<file path="config.mk">
export PLATFORM = asap7
export DESIGN_NAME = cmd_mem_loader
export DESIGN_NICKNAME = d
export VERILOG_FILES = /design/src/rtl/dpr_loader_pkg.sv /design/src/rtl/cmd_mem_loader_word_packer.sv /design/src/rtl/cmd_mem_loader.sv
export SDC_FILE = /design/constraint.sdc
export NUM_CORES = 1
export LEC_CHECK = 0
export BUFFER_PORTS_ARGS = -buffer_cell BUFx2_ASAP7_75t_R
export CORE_MARGIN = 1
export CORE_UTILIZATION = 52
export CORNER = WC
export CTS_BUF_LIST = BUFx8_ASAP7_75t_R
export DETAILED_ROUTE_END_ITERATION = 7
export PLACE_DENSITY = 0.75
export SLEW_MARGIN = 25
export SYNTH_ARGS = -nofsm -noshare
export SYNTH_HDL_FRONTEND = slang
export SYNTH_SLANG_ARGS = --single-unit
</file>
<file path="constraint.sdc">
# times in ps, capacitances in fF
create_clock -name clk_i -period 1980 [get_ports clk_i]
set_clock_uncertainty 5 [all_clocks]
set_input_delay 99 -clock clk_i [delete_from_list [all_inputs] [get_ports clk_i]]
set_output_delay 99 -clock clk_i [all_outputs]
set_load 0.5 [all_outputs]
</file>
<file path="src/rtl/dpr_loader_pkg.sv">
// Shared definitions for the command-memory loader: words per command,
// loader state encoding and the start-range check.
package dpr_loader_pkg;

  localparam int MEM_TO_CMD = 4;

  typedef enum logic [1:0] {
    ST_IDLE  = 2'd0,
    ST_LOAD  = 2'd1,
    ST_FLUSH = 2'd2
  } loader_state_e;

  // True when the requested load would run past the top of the address space.
  // Evaluated wide so a large n_cmds cannot wrap the sum back into range.
  function automatic logic range_err(input logic [31:0] addr,
                                     input logic [31:0] n,
                                     input int unsigned aw);
    logic [33:0] sum;
    logic [33:0] lim;
    sum = {2'b00, addr} + {2'b00, n};
    lim = 34'd1 << aw;
    return (sum > lim);
  endfunction

endpackage

</file>
<file path="src/rtl/cmd_mem_loader_word_packer.sv">
// Assembles MEM_TO_CMD host words into one command, first word least significant.
// full_o pulses combinationally with the push that completes a command.
module word_packer
  import dpr_loader_pkg::*;
#(
  parameter int WORD_WIDTH = 32,
  parameter int CMD_WIDTH  = MEM_TO_CMD * WORD_WIDTH
) (
  input  logic                  clk_i,
  input  logic                  rst_i,
  input  logic                  clear_i,
  input  logic                  push_i,
  input  logic [WORD_WIDTH-1:0] word_i,
  output logic [CMD_WIDTH-1:0]  cmd_o,
  output logic                  full_o
);

  localparam int               IDX_W    = (MEM_TO_CMD > 1) ? $clog2(MEM_TO_CMD) : 1;
  localparam logic [IDX_W-1:0] LAST_IDX = IDX_W'(MEM_TO_CMD - 1);
  localparam int               SH_W     = CMD_WIDTH - WORD_WIDTH;

  logic [SH_W-1:0]  shift_q, shift_d;
  logic [IDX_W-1:0] idx_q, idx_d;

  // Words enter at the top and slide down, so word 0 ends up in the LSBs.
  assign cmd_o  = {word_i, shift_q};
  assign full_o = push_i && (idx_q == LAST_IDX);

  // Next-state for the shift register and word index.
  always_comb begin
    shift_d = shift_q;
    idx_d   = idx_q;
    if (clear_i) begin
      shift_d = '0;
      idx_d   = '0;
    end else if (push_i) begin
      shift_d = cmd_o[CMD_WIDTH-1:WORD_WIDTH];
      if (idx_q == LAST_IDX) begin
        idx_d = '0;
      end else begin
        idx_d = idx_q + IDX_W'(1);
      end
    end else begin
      shift_d = shift_q;
      idx_d   = idx_q;
    end
  end

  // Packer state registers.
  always_ff @(posedge clk_i or posedge rst_i) begin
    if (rst_i) begin
      shift_q <= '0;
      idx_q   <= '0;
    end else begin
      shift_q <= shift_d;
      idx_q   <= idx_d;
    end
  end

endmodule

</file>
<file path="src/rtl/cmd_mem_loader.sv">
// Host-side loader: packs host words into commands, writes them to consecutive
// command-memory addresses and holds the processor in reset while loading.
module cmd_mem_loader
  import dpr_loader_pkg::*;
#(
  parameter int WORD_WIDTH     = 32,
  parameter int CMD_WIDTH      = MEM_TO_CMD * WORD_WIDTH,
  parameter int CMD_ADDR_WIDTH = 8
) (
  input  logic                      clk_i,
  input  logic                      rst_i,
  input  logic                      start_i,
  input  logic [CMD_ADDR_WIDTH-1:0] start_addr_i,
  input  logic [CMD_ADDR_WIDTH:0]   n_cmds_i,
  input  logic                      abort_i,
  input  logic [WORD_WIDTH-1:0]     word_i,
  input  logic                      word_valid_i,
  output logic                      word_ready_o,
  output logic [CMD_ADDR_WIDTH-1:0] cmd_write_addr_o,
  output logic [CMD_WIDTH-1:0]      cmd_write_o,
  output logic                      cmd_write_enable_o,
  output logic                      proc_reset_o,
  output logic                      busy_o,
  output logic                      done_o,
  output logic                      addr_err_o
);

  localparam int CNT_W = CMD_ADDR_WIDTH + 1;

  loader_state_e             state_q, state_d;
  logic [CMD_ADDR_WIDTH-1:0] addr_q, addr_d;
  logic [CNT_W-1:0]          cnt_q, cnt_d;
  logic [CMD_ADDR_WIDTH-1:0] wr_addr_q, wr_addr_d;
  logic [CMD_WIDTH-1:0]      wr_data_q, wr_data_d;
  logic                      we_q, we_d;
  logic                      ready_q, ready_d;
  logic                      busy_q, busy_d;
  logic                      done_q, done_d;
  logic                      err_q, err_d;
  logic                      proc_rst_q, proc_rst_d;

  logic                      push_s;
  logic                      pk_clear_s;
  logic                      full_s;
  logic [CMD_WIDTH-1:0]      packed_s;

  // An abort in the same cycle as a word throws that word away with the rest.
  assign push_s     = (state_q == ST_LOAD) && ready_q && word_valid_i && !abort_i;
  assign pk_clear_s = (state_q != ST_LOAD) || abort_i;

  word_packer #(
    .WORD_WIDTH (WORD_WIDTH),
    .CMD_WIDTH  (CMD_WIDTH)
  ) u_packer (
    .clk_i   (clk_i),
    .rst_i   (rst_i),
    .clear_i (pk_clear_s),
    .push_i  (push_s),
    .word_i  (word_i),
    .cmd_o   (packed_s),
    .full_o  (full_s)
  );

  // Loader FSM next-state and registered-output logic.
  always_comb begin
    state_d    = state_q;
    addr_d     = addr_q;
    cnt_d      = cnt_q;
    wr_addr_d  = wr_addr_q;
    wr_data_d  = wr_data_q;
    we_d       = 1'b0;
    done_d     = 1'b0;
    err_d      = err_q;
    proc_rst_d = proc_rst_q;
    case (state_q)
      ST_IDLE: begin
        if (start_i) begin
          if (n_cmds_i == '0) begin
            done_d     = 1'b1;
            proc_rst_d = 1'b0;
          end else if (range_err(32'(start_addr_i), 32'(n_cmds_i), CMD_ADDR_WIDTH)) begin
            err_d = 1'b1;
          end else begin
            state_d    = ST_LOAD;
            addr_d     = start_addr_i;
            cnt_d      = n_cmds_i;
            err_d      = 1'b0;
            proc_rst_d = 1'b1;
          end
        end else begin
          state_d = ST_IDLE;
        end
      end
      ST_LOAD: begin
        if (abort_i) begin
          state_d = ST_IDLE;
        end else if (full_s) begin
          wr_addr_d = addr_q;
          wr_data_d = packed_s;
          we_d      = 1'b1;
          addr_d    = addr_q + CMD_ADDR_WIDTH'(1);
          cnt_d     = cnt_q - CNT_W'(1);
          if (cnt_q == CNT_W'(1)) begin
            state_d = ST_FLUSH;
          end else begin
            state_d = ST_LOAD;
          end
        end else begin
          state_d = ST_LOAD;
        end
      end
      ST_FLUSH: begin
        state_d = ST_IDLE;
        if (abort_i) begin
          done_d = 1'b0;
        end else begin
          done_d     = 1'b1;
          proc_rst_d = 1'b0;
        end
      end
      default: begin
        state_d = ST_IDLE;
      end
    endcase
    ready_d = (state_d == ST_LOAD);
    busy_d  = (state_d != ST_IDLE);
  end

  // Loader state and output registers.
  always_ff @(posedge clk_i or posedge rst_i) begin
    if (rst_i) begin
      state_q    <= ST_IDLE;
      addr_q     <= '0;
      cnt_q      <= '0;
      wr_addr_q  <= '0;
      wr_data_q  <= '0;
      we_q       <= 1'b0;
      ready_q    <= 1'b0;
      busy_q     <= 1'b0;
      done_q     <= 1'b0;
      err_q      <= 1'b0;
      proc_rst_q <= 1'b1;
    end else begin
      state_q    <= state_d;
      addr_q     <= addr_d;
      cnt_q      <= cnt_d;
      wr_addr_q  <= wr_addr_d;
      wr_data_q  <= wr_data_d;
      we_q       <= we_d;
      ready_q    <= ready_d;
      busy_q     <= busy_d;
      done_q     <= done_d;
      err_q      <= err_d;
      proc_rst_q <= proc_rst_d;
    end
  end

  assign word_ready_o       = ready_q;
  assign cmd_write_addr_o   = wr_addr_q;
  assign cmd_write_o        = wr_data_q;
  assign cmd_write_enable_o = we_q;
  assign proc_reset_o       = proc_rst_q;
  assign busy_o             = busy_q;
  assign done_o             = done_q;
  assign addr_err_o         = err_q;

endmodule

</file>
== Yosys cells after proc, flatten, opt, wreduce, memory -nomap -nowiden ==
Cells that the tools add are included.
Storage, ports and cells
  register bits: 259
  memory bits (writable): 0
  bits in latches: 0
  bits of input ports: 54
  memories kept: 0
  bits in read-only memories: 0
  output and inout bits: 142
Cells by class
  reductions and logical operators: 16
  divide/modulo/power cells: 0
  multipliers: 0
  add/sub/neg operators: 4
  shift-type cells: 0
  muxes and demuxes: 37
  equal/unequal tests: 13
  bitwise logic cells: 2
  $lt $le $gt $ge: 1
Operators with widths (count)
  $mux 96: 2
  $mux 9: 5
  $mux 8: 5
  $mux 2: 9
  $pmux 9 s2: 1
  $pmux 8 s2: 1
  $ne 2x2->1 const B: 6
  $mux 1: 11
  $add 8x9->10: 1
  $gt 10x9->1 const B: 1
  $eq 9x1->1 const B: 1
  $logic_not 9->1: 1
  $sub 9x1->9 const B: 1
  $add 8x1->8 const B: 1
  $reduce_bool 2->1: 4
  $reduce_and 3->1: 2
  $reduce_and 6->1: 1
  $eq 2x1->1 const B: 2
  $eq 2x2->1 const B: 2
  $logic_and 1x1->1: 4
  $pmux 1 s2: 2
  $pmux 2 s2: 1
  $reduce_and 4->1: 1
  $ne 3x3->1 const B: 1
  other kinds (6): 7

== Depth between registers and ports, before layout ==
Gate-level depths: netlist (run 1).
  depth in word-level cells: 9
  depth in mapped cells: 10
  gate-level depth less buffers: 7

== By module ==
Synthesis (run 1) repeated with hierarchy kept, for this count alone.
Unflattened totals
  cells, all modules: 1363
  area, all modules: 190.298 um2
By module, submodules not included
  cmd_mem_loader: area an instance 115.488 um2, cells each 809, seq. area each 60.653 um2, times used 1
  word_packer: area an instance 74.810 um2, cells each 554, seq. area each 37.150 um2, times used 1

== Worst setup path after synthesis (run 1) ==
No wires, ideal clock.
  path type: input to register
  start point: input port start_addr_i[2]
  end point: register err_q, in the netlist addr_err_o
  setup slack: 1412.3 ps
  path buffers: 2
  arrival: 528.4 ps
  stages on the path: 9
  path through: BUFx3 AO221x1 AO222x2 OA211x2 OR5x1 AND5x1 BUFx3 OAI21x1 OA21x2
On the way
  longest elaborated chain between the ends: 3
Ends and longest elaborated chain
  start: declaration: RTL line cmd_mem_loader.sv:13  | input logic [CMD_ADDR_WIDTH-1:0] start_addr_i,
  $add 8x9->10: RTL line dpr_loader_pkg.sv:20  | sum = {2'b00, addr} + {2'b00, n};
  $gt 10x9->1: RTL line dpr_loader_pkg.sv:22  | return (sum > lim);
  $mux 1: RTL line cmd_mem_loader.sv:81  | end else if (range_err(32'(start_addr_i), 32'(n_cmds_i), CMD_ADDR_WIDTH)) begin
  end signal: assignment: RTL line cmd_mem_loader.sv:153  | err_q <= err_d;
  end: declaration: RTL line cmd_mem_loader.sv:39  | logic err_q, err_d;
No other way between the ends.
A chain may end at the register's enable or synchronous reset.

== Worst setup path in the final report (run 1) ==
  start point: input port word_valid_i
  end point: register wr_data_q[43], in the netlist cmd_write_o[43]
On the way
  longest elaborated chain between the ends: 4
Ends and longest elaborated chain
  start: declaration: RTL line cmd_mem_loader.sv:17  | input logic word_valid_i,
  $logic_and 1x1->1 (2 in a row): RTL line cmd_mem_loader.sv:48  | assign push_s = (state_q == ST_LOAD) && ready_q && word_valid_i && !abort_i;
  $logic_and 1x1->1: RTL line cmd_mem_loader_word_packer.sv:27  | assign full_o = push_i && (idx_q == LAST_IDX);
  $reduce_and 3->1 (no line)
  end signal: assignment: RTL line cmd_mem_loader.sv:148  | wr_data_q <= wr_data_d;
  end: declaration: RTL line cmd_mem_loader.sv:34  | logic [CMD_WIDTH-1:0] wr_data_q, wr_data_d;
No other way between the ends.

==> metrics.txt, run 1 <==
power density of the placed cells 1250 nW/um^2; NetSw around 84 uW; antenna-violating nets left 0; number of buffers on the longest clock path 3; Worst setup SP type input pin; number of nets in the finished design about 1700; setup ws final 1319 ps; pin count of the biggest net entering global routing about 110; vias in the first global route about 11000; remaining global-route overflow 0; Mapped Area 188 um^2; Max rail drop VDD 0.420 mV; max-slew violation count 0; unrepaired setup endpoints after global routing no; chip width 21.0 um; slew at the pin closest to its max-slew limit 222 ps; Tmin final 661 ps; pre-CTS setup slack about 1200 ps; CTS tree done; power after layout 273 uW; floorplan die height 21.0 um; setup violators final 0; number of buffers inserted by port buffering 195; endpoints failing hold 0; start-to-end type of the worst setup path input pin to flop; Reg clk slew, reported paths 21 ps; maximum frequency from static timing analysis 1510 MHz; via count about 13000; CTS H-tree depth 2; root cell of the clock tree BUFx8_ASAP7_75t_R; number of placed I/O pins between 150 and 200; Crit path required time 2055 ps; wire length per cell after detailed routing 2.07 um; mean number of vias per cell 6.97; relative slew slack 30.7%; initial standard-cell utilization of the core approximately 52%; path class of the lowest-slack min-delay path input pin to async pin; Detail Placement HPWL 2.51 mm; FILL cells 1903; Total Die Area about 440 um^2; share of the synthesized netlist area taken by xor and xnor gates 1.03%; total wire length 3.76 mm; area share of fa/ha/maj cells after synthesis less than 1%; data arrival time at the worst-slack endpoint 737 ps; count of instances resized after the clock tree is built 0; number of synthesized register bits 258; reg2reg path depth 10; number of violations reported at the end of detailed-routing iteration 0 around 400; main combinational cell family by area after synthesis compound AO/OA/AOI/OAI gates; global-route total usage across every layer between 10% and 20%; top library cells by usage in the layout, fill and taps aside 258 x DFFASRHQNx1_ASAP7_75t_R, 258 x TIEHIx1_ASAP7_75t_R, 228 x INVx1_ASAP7_75t_R; cells after synthesis 1319; routability-driven placement congestion ratio 0.566; # diodes 0; outcome complete, no violations; Pint roughly 190 uW; count of unique library cells instantiated by Yosys 36; area fraction in compound gates after synthesis 19.7%; number of max-cap violations 0; first-pass GRT wire length 5.86 mm; syn avg cell area 0.142 um^2; part of the total power dissipated in combinational logic 23.4%; portion of the clock cycle consumed by the worst path in the final layout 33.4%; number of design rule violations left after detail routing 0; Max FO, Critical Path 57; sum of negative setup slack 0 ps; total number of clock tree sinks 258; sequential share of power 38.9%; warning count from the yosys run 1; Placeable Area roughly 360 um^2; clock network power share 37.7%; standard-cell rows 70; Area growth, synth to finish 16.4%; fraction of final layout cells sized beyond drive strength 1 between 30% and 40%; first-pass iteration count of the detailed router 4; category of the worst setup path capture point flop; cts bufs inserted 34; simple-gate portion of the synthesized area around 14%; Seq/Total Area, Yosys 52.1%; leakage ~2.2 uW; later-pin clock latency in the skew report 113 ps; net switching fraction of the power 30.8%
-- layout make-up --
cell class	count	area, um^2	area share, %
tie cells	258	11.3	5.17
repair buffers	228	21.0	9.59
clock buffers	45	7.87	3.60
multi-input cells	648	66.1	30.3
well taps	140	4.08	1.87
flip-flops and latches	258	97.8	44.8
clock inverters	10	0.496	0.227
inverters	223	9.84	4.50
-- logic make-up after synthesis --
family                   count (synthesis)
AND/OR/NAND/NOR                        302
other                                    1
AO/OA/AOI/OAI                          331
flip-flops                             258
XOR/XNOR                                12
buffers and inverters                  412
adder cells (fa/ha/maj)                  3
-- final timing paths --
path                               from          endpoint  slack [ps]
max                        word_valid_i   cmd_write_o[43]        1319
min                               rst_i   cmd_write_o[34]          22
max reg2reg                  state_q[1]   cmd_write_o[43]        1371
min reg2reg                proc_reset_o      proc_reset_o          79
max in group asynchronous         rst_i  cmd_write_o[113]        1497
min in group clk_i          n_cmds_i[8]          cnt_q[8]          22
-- power groups by stage --
stage	clock [uW]	sequential, uW	combinational (uW)
floorplan	0	107	53.1
global placement	0	108	61.0
detailed placement	0	108	62.1
CTS	104	106	62.2
global route	108	107	67.3
finish	103	106	63.7
-- repair_timing --
item	CTS	global route
endpoints found under the hold margin	0	13
hold buffers	0	1
endpoints found under the setup margin	0	0
setup buffers	0	0
-- registers in the layout, indices dropped and copies added, names as in the netlist --
signal,flops
cmd_write_enable_o,1
addr_err_o,1
state_q,2
busy_o,1
proc_reset_o,1
addr_q,8
cmd_write_o,128
u_packer.shift_q,96
cmd_write_addr_o,8
u_packer.idx_q,2
cnt_q,9
done_o,1
-- cells in the mapped netlist --
cell type | instances | share of area [%]
AO32x1_ASAP7_75t_R | 2 | 0.12
INVx1_ASAP7_75t_R | 223 | 5.2
DFFASRHQNx1_ASAP7_75t_R | 258 | 52
NOR2x1_ASAP7_75t_R | 10 | 0.47
AO222x2_ASAP7_75t_R | 1 | 0.093
OA211x2_ASAP7_75t_R | 105 | 6.5
OR5x1_ASAP7_75t_R | 1 | 0.062
NAND2x1_ASAP7_75t_R | 137 | 6.4
MAJx2_ASAP7_75t_R | 3 | 0.21
AOI221x1_ASAP7_75t_R | 2 | 0.22
AOI211x1_ASAP7_75t_R | 1 | 0.093
AO221x1_ASAP7_75t_R | 2 | 0.16
OAI22x1_ASAP7_75t_R | 11 | 0.85
BUFx4f_ASAP7_75t_R | 1 | 0.062
OAI21x1_ASAP7_75t_R | 6 | 0.37
XNOR2x2_ASAP7_75t_R | 6 | 0.51
AOI21x1_ASAP7_75t_R | 11 | 0.68
AO31x2_ASAP7_75t_R | 2 | 0.25
TIEHIx1_ASAP7_75t_R | 1 | 0.023
AND4x1_ASAP7_75t_R | 5 | 0.27
OR2x2_ASAP7_75t_R | 3 | 0.14
OR4x1_ASAP7_75t_R | 4 | 0.22
AND5x1_ASAP7_75t_R | 1 | 0.062
BUFx2_ASAP7_75t_R | 181 | 7.0
AOI22x1_ASAP7_75t_R | 5 | 0.39
BUFx3_ASAP7_75t_R | 6 | 0.28
NAND3x1_ASAP7_75t_R | 1 | 0.085
OR3x1_ASAP7_75t_R | 107 | 5.0
BUFx6f_ASAP7_75t_R | 1 | 0.078
AO21x1_ASAP7_75t_R | 13 | 0.61
AND2x2_ASAP7_75t_R | 15 | 0.70
NOR3x1_ASAP7_75t_R | 1 | 0.085
XOR2x2_ASAP7_75t_R | 6 | 0.51
AND3x1_ASAP7_75t_R | 17 | 0.79
OA22x2_ASAP7_75t_R | 6 | 0.47
OA21x2_ASAP7_75t_R | 164 | 8.9
-- metrics by stage --
stage | utilization (%) | cells | hold WS (ps) | instance area, um^2
finish | 61.0 | 1810 | 21.5 | 218
CTS | 59.6 | 1793 | 20.0 | 213
floorplan | - | 1576 | 74.5 | 199
global route | 61.0 | 1810 | 16.2 | 218
global placement | 57.2 | 1736 | 78.2 | 205
detailed placement | 57.3 | 1738 | 79.7 | 205
-- critical path: stages --
cell and delay [ps]:
BUFx3_ASAP7_75t_R 60, INVx4_ASAP7_75t_R 113, OR3x1_ASAP7_75t_R 64, NOR2x1_ASAP7_75t_R 22, BUFx5_ASAP7_75t_R 53, BUFx16f_ASAP7_75t_R 45
BUFx6f_ASAP7_75t_R 39, BUFx16f_ASAP7_75t_R 39, BUFx16f_ASAP7_75t_R 60, NAND2x1_ASAP7_75t_R 27, OA21x2_ASAP7_75t_R 35
-- layer usage --
layer,wire (um),part of all wire [%],track usage [%]
M2,1460,39,25.6
M3,1700,45,19.0
M4,431,11,3.06
M5,166,4.4,2.88
M6,0,0,0
M7,0,0,0
(Power assumes the default switching activity.)
==> run 2, diff against run 1 <==
==> constraint.sdc (replaced) <==
# times in ps, capacitances in fF
create_clock -name clk_i -period 650 [get_ports clk_i]
set_clock_uncertainty 5 [all_clocks]
set_input_delay 32.5 -clock clk_i [delete_from_list [all_inputs] [get_ports clk_i]]
set_output_delay 32.5 -clock clk_i [all_outputs]
set_load 0.5 [all_outputs]
==> metrics.txt, run 2 (synthesized netlist as in run 1, its figures left out) <==
outcome complete, no violations (unchanged); number of placed I/O pins 196 (unchanged); slack of the worst reg-to-reg path 112 ps (was 1371 ps); slew at the pin closest to its max-slew limit 310 ps (was 222 ps); path class of the lowest-slack min-delay path input pin to flop (was input pin to async pin); antenna-violating nets left 0 (unchanged); Area growth, synth to finish 17.4% (was 16.4%); routability-driven placement congestion ratio 0.576 (was 0.566); pin count of the biggest net entering global routing 105 (unchanged); number of max-cap violations 0 (unchanged); area of the multi-input gates 66.1 um^2 (about the same); filler-free cell count of the finished design 1890 (was 1810); Crit path required time 724 ps (was 2055 ps); chip width 21.0 um (unchanged); Reg-to-Reg End cmd_write_o[33] (was cmd_write_o[43]); cts bufs inserted 34 (unchanged); standard-cell rows 70 (unchanged); number of design rule violations left after detail routing 0 (unchanged); floorplan die height 21.0 um (unchanged); Total Die Area 441 um^2 (unchanged); fraction of final layout cells sized beyond drive strength 1 38.1% (was 35.3%); CTS H-tree depth 2 (unchanged); endpoints failing hold 0 (unchanged); portion of the clock cycle consumed by the worst path in the final layout 82.8%; total number of clock tree sinks 258 (unchanged); number of cells traversed by the worst hold path 5; number of placed instances, taps included 1741 (was 1738); Reg clk slew, reported paths 22 ps (was 21 ps); global-route total usage across every layer 10.7% (was 10.2%); vias in the first global route 11800 (was 11200); total wire length 3.83 mm (was 3.76 mm); power density of the placed cells 3730 nW/um^2 (was 1250 nW/um^2); most common cell after layout, fill and taps aside BUFx2_ASAP7_75t_R; mean number of vias per cell 6.91 (was 6.97); count of instances resized after the clock tree is built 0 (unchanged); Worst setup SP type flop (was input pin); CTS tree done (unchanged); FILL cells 1902 (was 1903); number of post-CTS setup repair buffers 0 (unchanged); minimum hold slack 6.43 ps (was 21.5 ps); setup violators final 0 (unchanged); root cell of the clock tree BUFx8_ASAP7_75t_R (unchanged); reg2reg path depth 5 (was 10); via count 13100 (was 12600); category of the worst setup path capture point flop (unchanged); Reg area 97.8 um^2 (unchanged); relative slew slack 3.02% (was 30.7%); number of violations reported at the end of detailed-routing iteration 0 354 (was 403); max-slew violation count 0 (unchanged); remaining global-route overflow 0 (unchanged); maximum frequency from static timing analysis 1860 MHz; first-pass iteration count of the detailed router 4 (unchanged); top library cells by usage in the layout, fill and taps aside 295 x BUFx2_ASAP7_75t_R, 258 x DFFASRHQNx1_ASAP7_75t_R, 258 x TIEHIx1_ASAP7_75t_R (was 258 x DFFASRHQNx1_ASAP7_75t_R, 258 x TIEHIx1_ASAP7_75t_R, 228 x INVx1_ASAP7_75t_R); Detail Placement HPWL 2.52 mm (was 2.51 mm); start-to-end type of the worst setup path flop to flop (was input pin to flop); number of nets in the finished design 1785 (was 1705); number of buffers on the longest clock path 3 (unchanged); sum of negative setup slack 0 ps (unchanged); final std cell area, no fill 220 um^2 (was 218 um^2); wire length per cell after detailed routing 2.03 um (was 2.07 um); initial standard-cell utilization of the core 52.4% (unchanged); # diodes 0 (unchanged); Tmin final 538 ps; leakage 2.09 uW (was 2.16 uW); cell area after placement 205 um^2 (about the same); Max FO, Critical Path 67 (was 57); Placeable Area 358 um^2 (unchanged); max FFs per register 128 (unchanged); later-pin clock latency in the skew report 112 ps (was 113 ps); Max rail drop VDD 1.25 mV (was 0.420 mV); first-pass GRT wire length 6.11 mm (was 5.86 mm); number of buffers inserted by port buffering 195 (unchanged); Hold Crit Endpoint proc_reset_o; Min-Delay Startpoint abort_i; unrepaired setup endpoints after global routing no (unchanged); launching point of the worst reg2reg path state_q[0] (was state_q[1]); data arrival time at the worst-slack endpoint 613 ps (was 737 ps)
run 2: worst max path at each step:
stage	from	to	depth (start not counted)
floorplan	rst_i	proc_reset_o	1
global placement	n_cmds_i[1]	cnt_q[5]	9
detailed placement	n_cmds_i[1]	cnt_q[5]	9
CTS	state_q[0]	cmd_write_o[47]	5
global route	state_q[0]	cmd_write_o[15]	5
finish	state_q[0]	cmd_write_o[33]	5
run 2: layout make-up:
| type | instances | area share [%] |
|---|---|---|
| Clock buffer | 43 | 3.41 |
| Clock inverter | 12 | 0.278 |
| Inverter | 223 | 4.51 |
| Multi-Input combinational cell | 648 | 30.0 |
| Sequential cell | 258 | 44.4 |
| Tap cell | 140 | 1.85 |
| Tie cell | 258 | 5.12 |
| Timing Repair Buffer | 308 | 10.5 |
run 2: through the flow:
| stage | power (uW) | setup slack (ps) | util (%) |
|---|---|---|---|
| 3_5_place_dp | 513 | 78.1 | 57.4 |
| 4_1_cts | 825 | 125 | 61.5 |
| 6_report | 823 | 112 | 61.5 |
| 5_1_grt | 854 | 101 | 61.5 |
| 2_1_floorplan | 482 | 87.9 | - |
| 3_3_place_gp | 511 | 87.3 | 57.4 |
run 2: worst max-delay path: stages, from the launching register on:
cell and delay, ps:
DFFASRHQNx1_ASAP7_75t_R 112, OR3x1_ASAP7_75t_R 65, NOR2x1_ASAP7_75t_R 28, BUFx5_ASAP7_75t_R 98
BUFx6f_ASAP7_75t_R 96, OA21x2_ASAP7_75t_R 63
run 2: power by group:
part,switching (uW),leakage [uW],internal [uW]
Clock,128,0.148,178
Combinational,104,1.42,88.7
Sequential,26.3,0.526,296
Total,258,2.09,562
run 2: timing repair:
| item | CTS | global route |
|---|---|---|
| endpoints found under the hold margin | 165 | 0 |
| hold buffers | 94 | 0 |
| endpoints found under the setup margin | 0 | 0 |
run 2: per-layer routing:
layer / up-vias / part of all wire [%] / wire [um] / GRT usage, %
M1: 4756 / - / - / -
M2: 7259 / 38 / 1450 / 26.5
M3: 901 / 47 / 1810 / 20.5
M4: 153 / 11 / 432 / 3.07
M5: 0 / 3.6 / 139 / 2.60
M6: 0 / 0 / 0 / 0
M7: - / 0 / 0 / 0
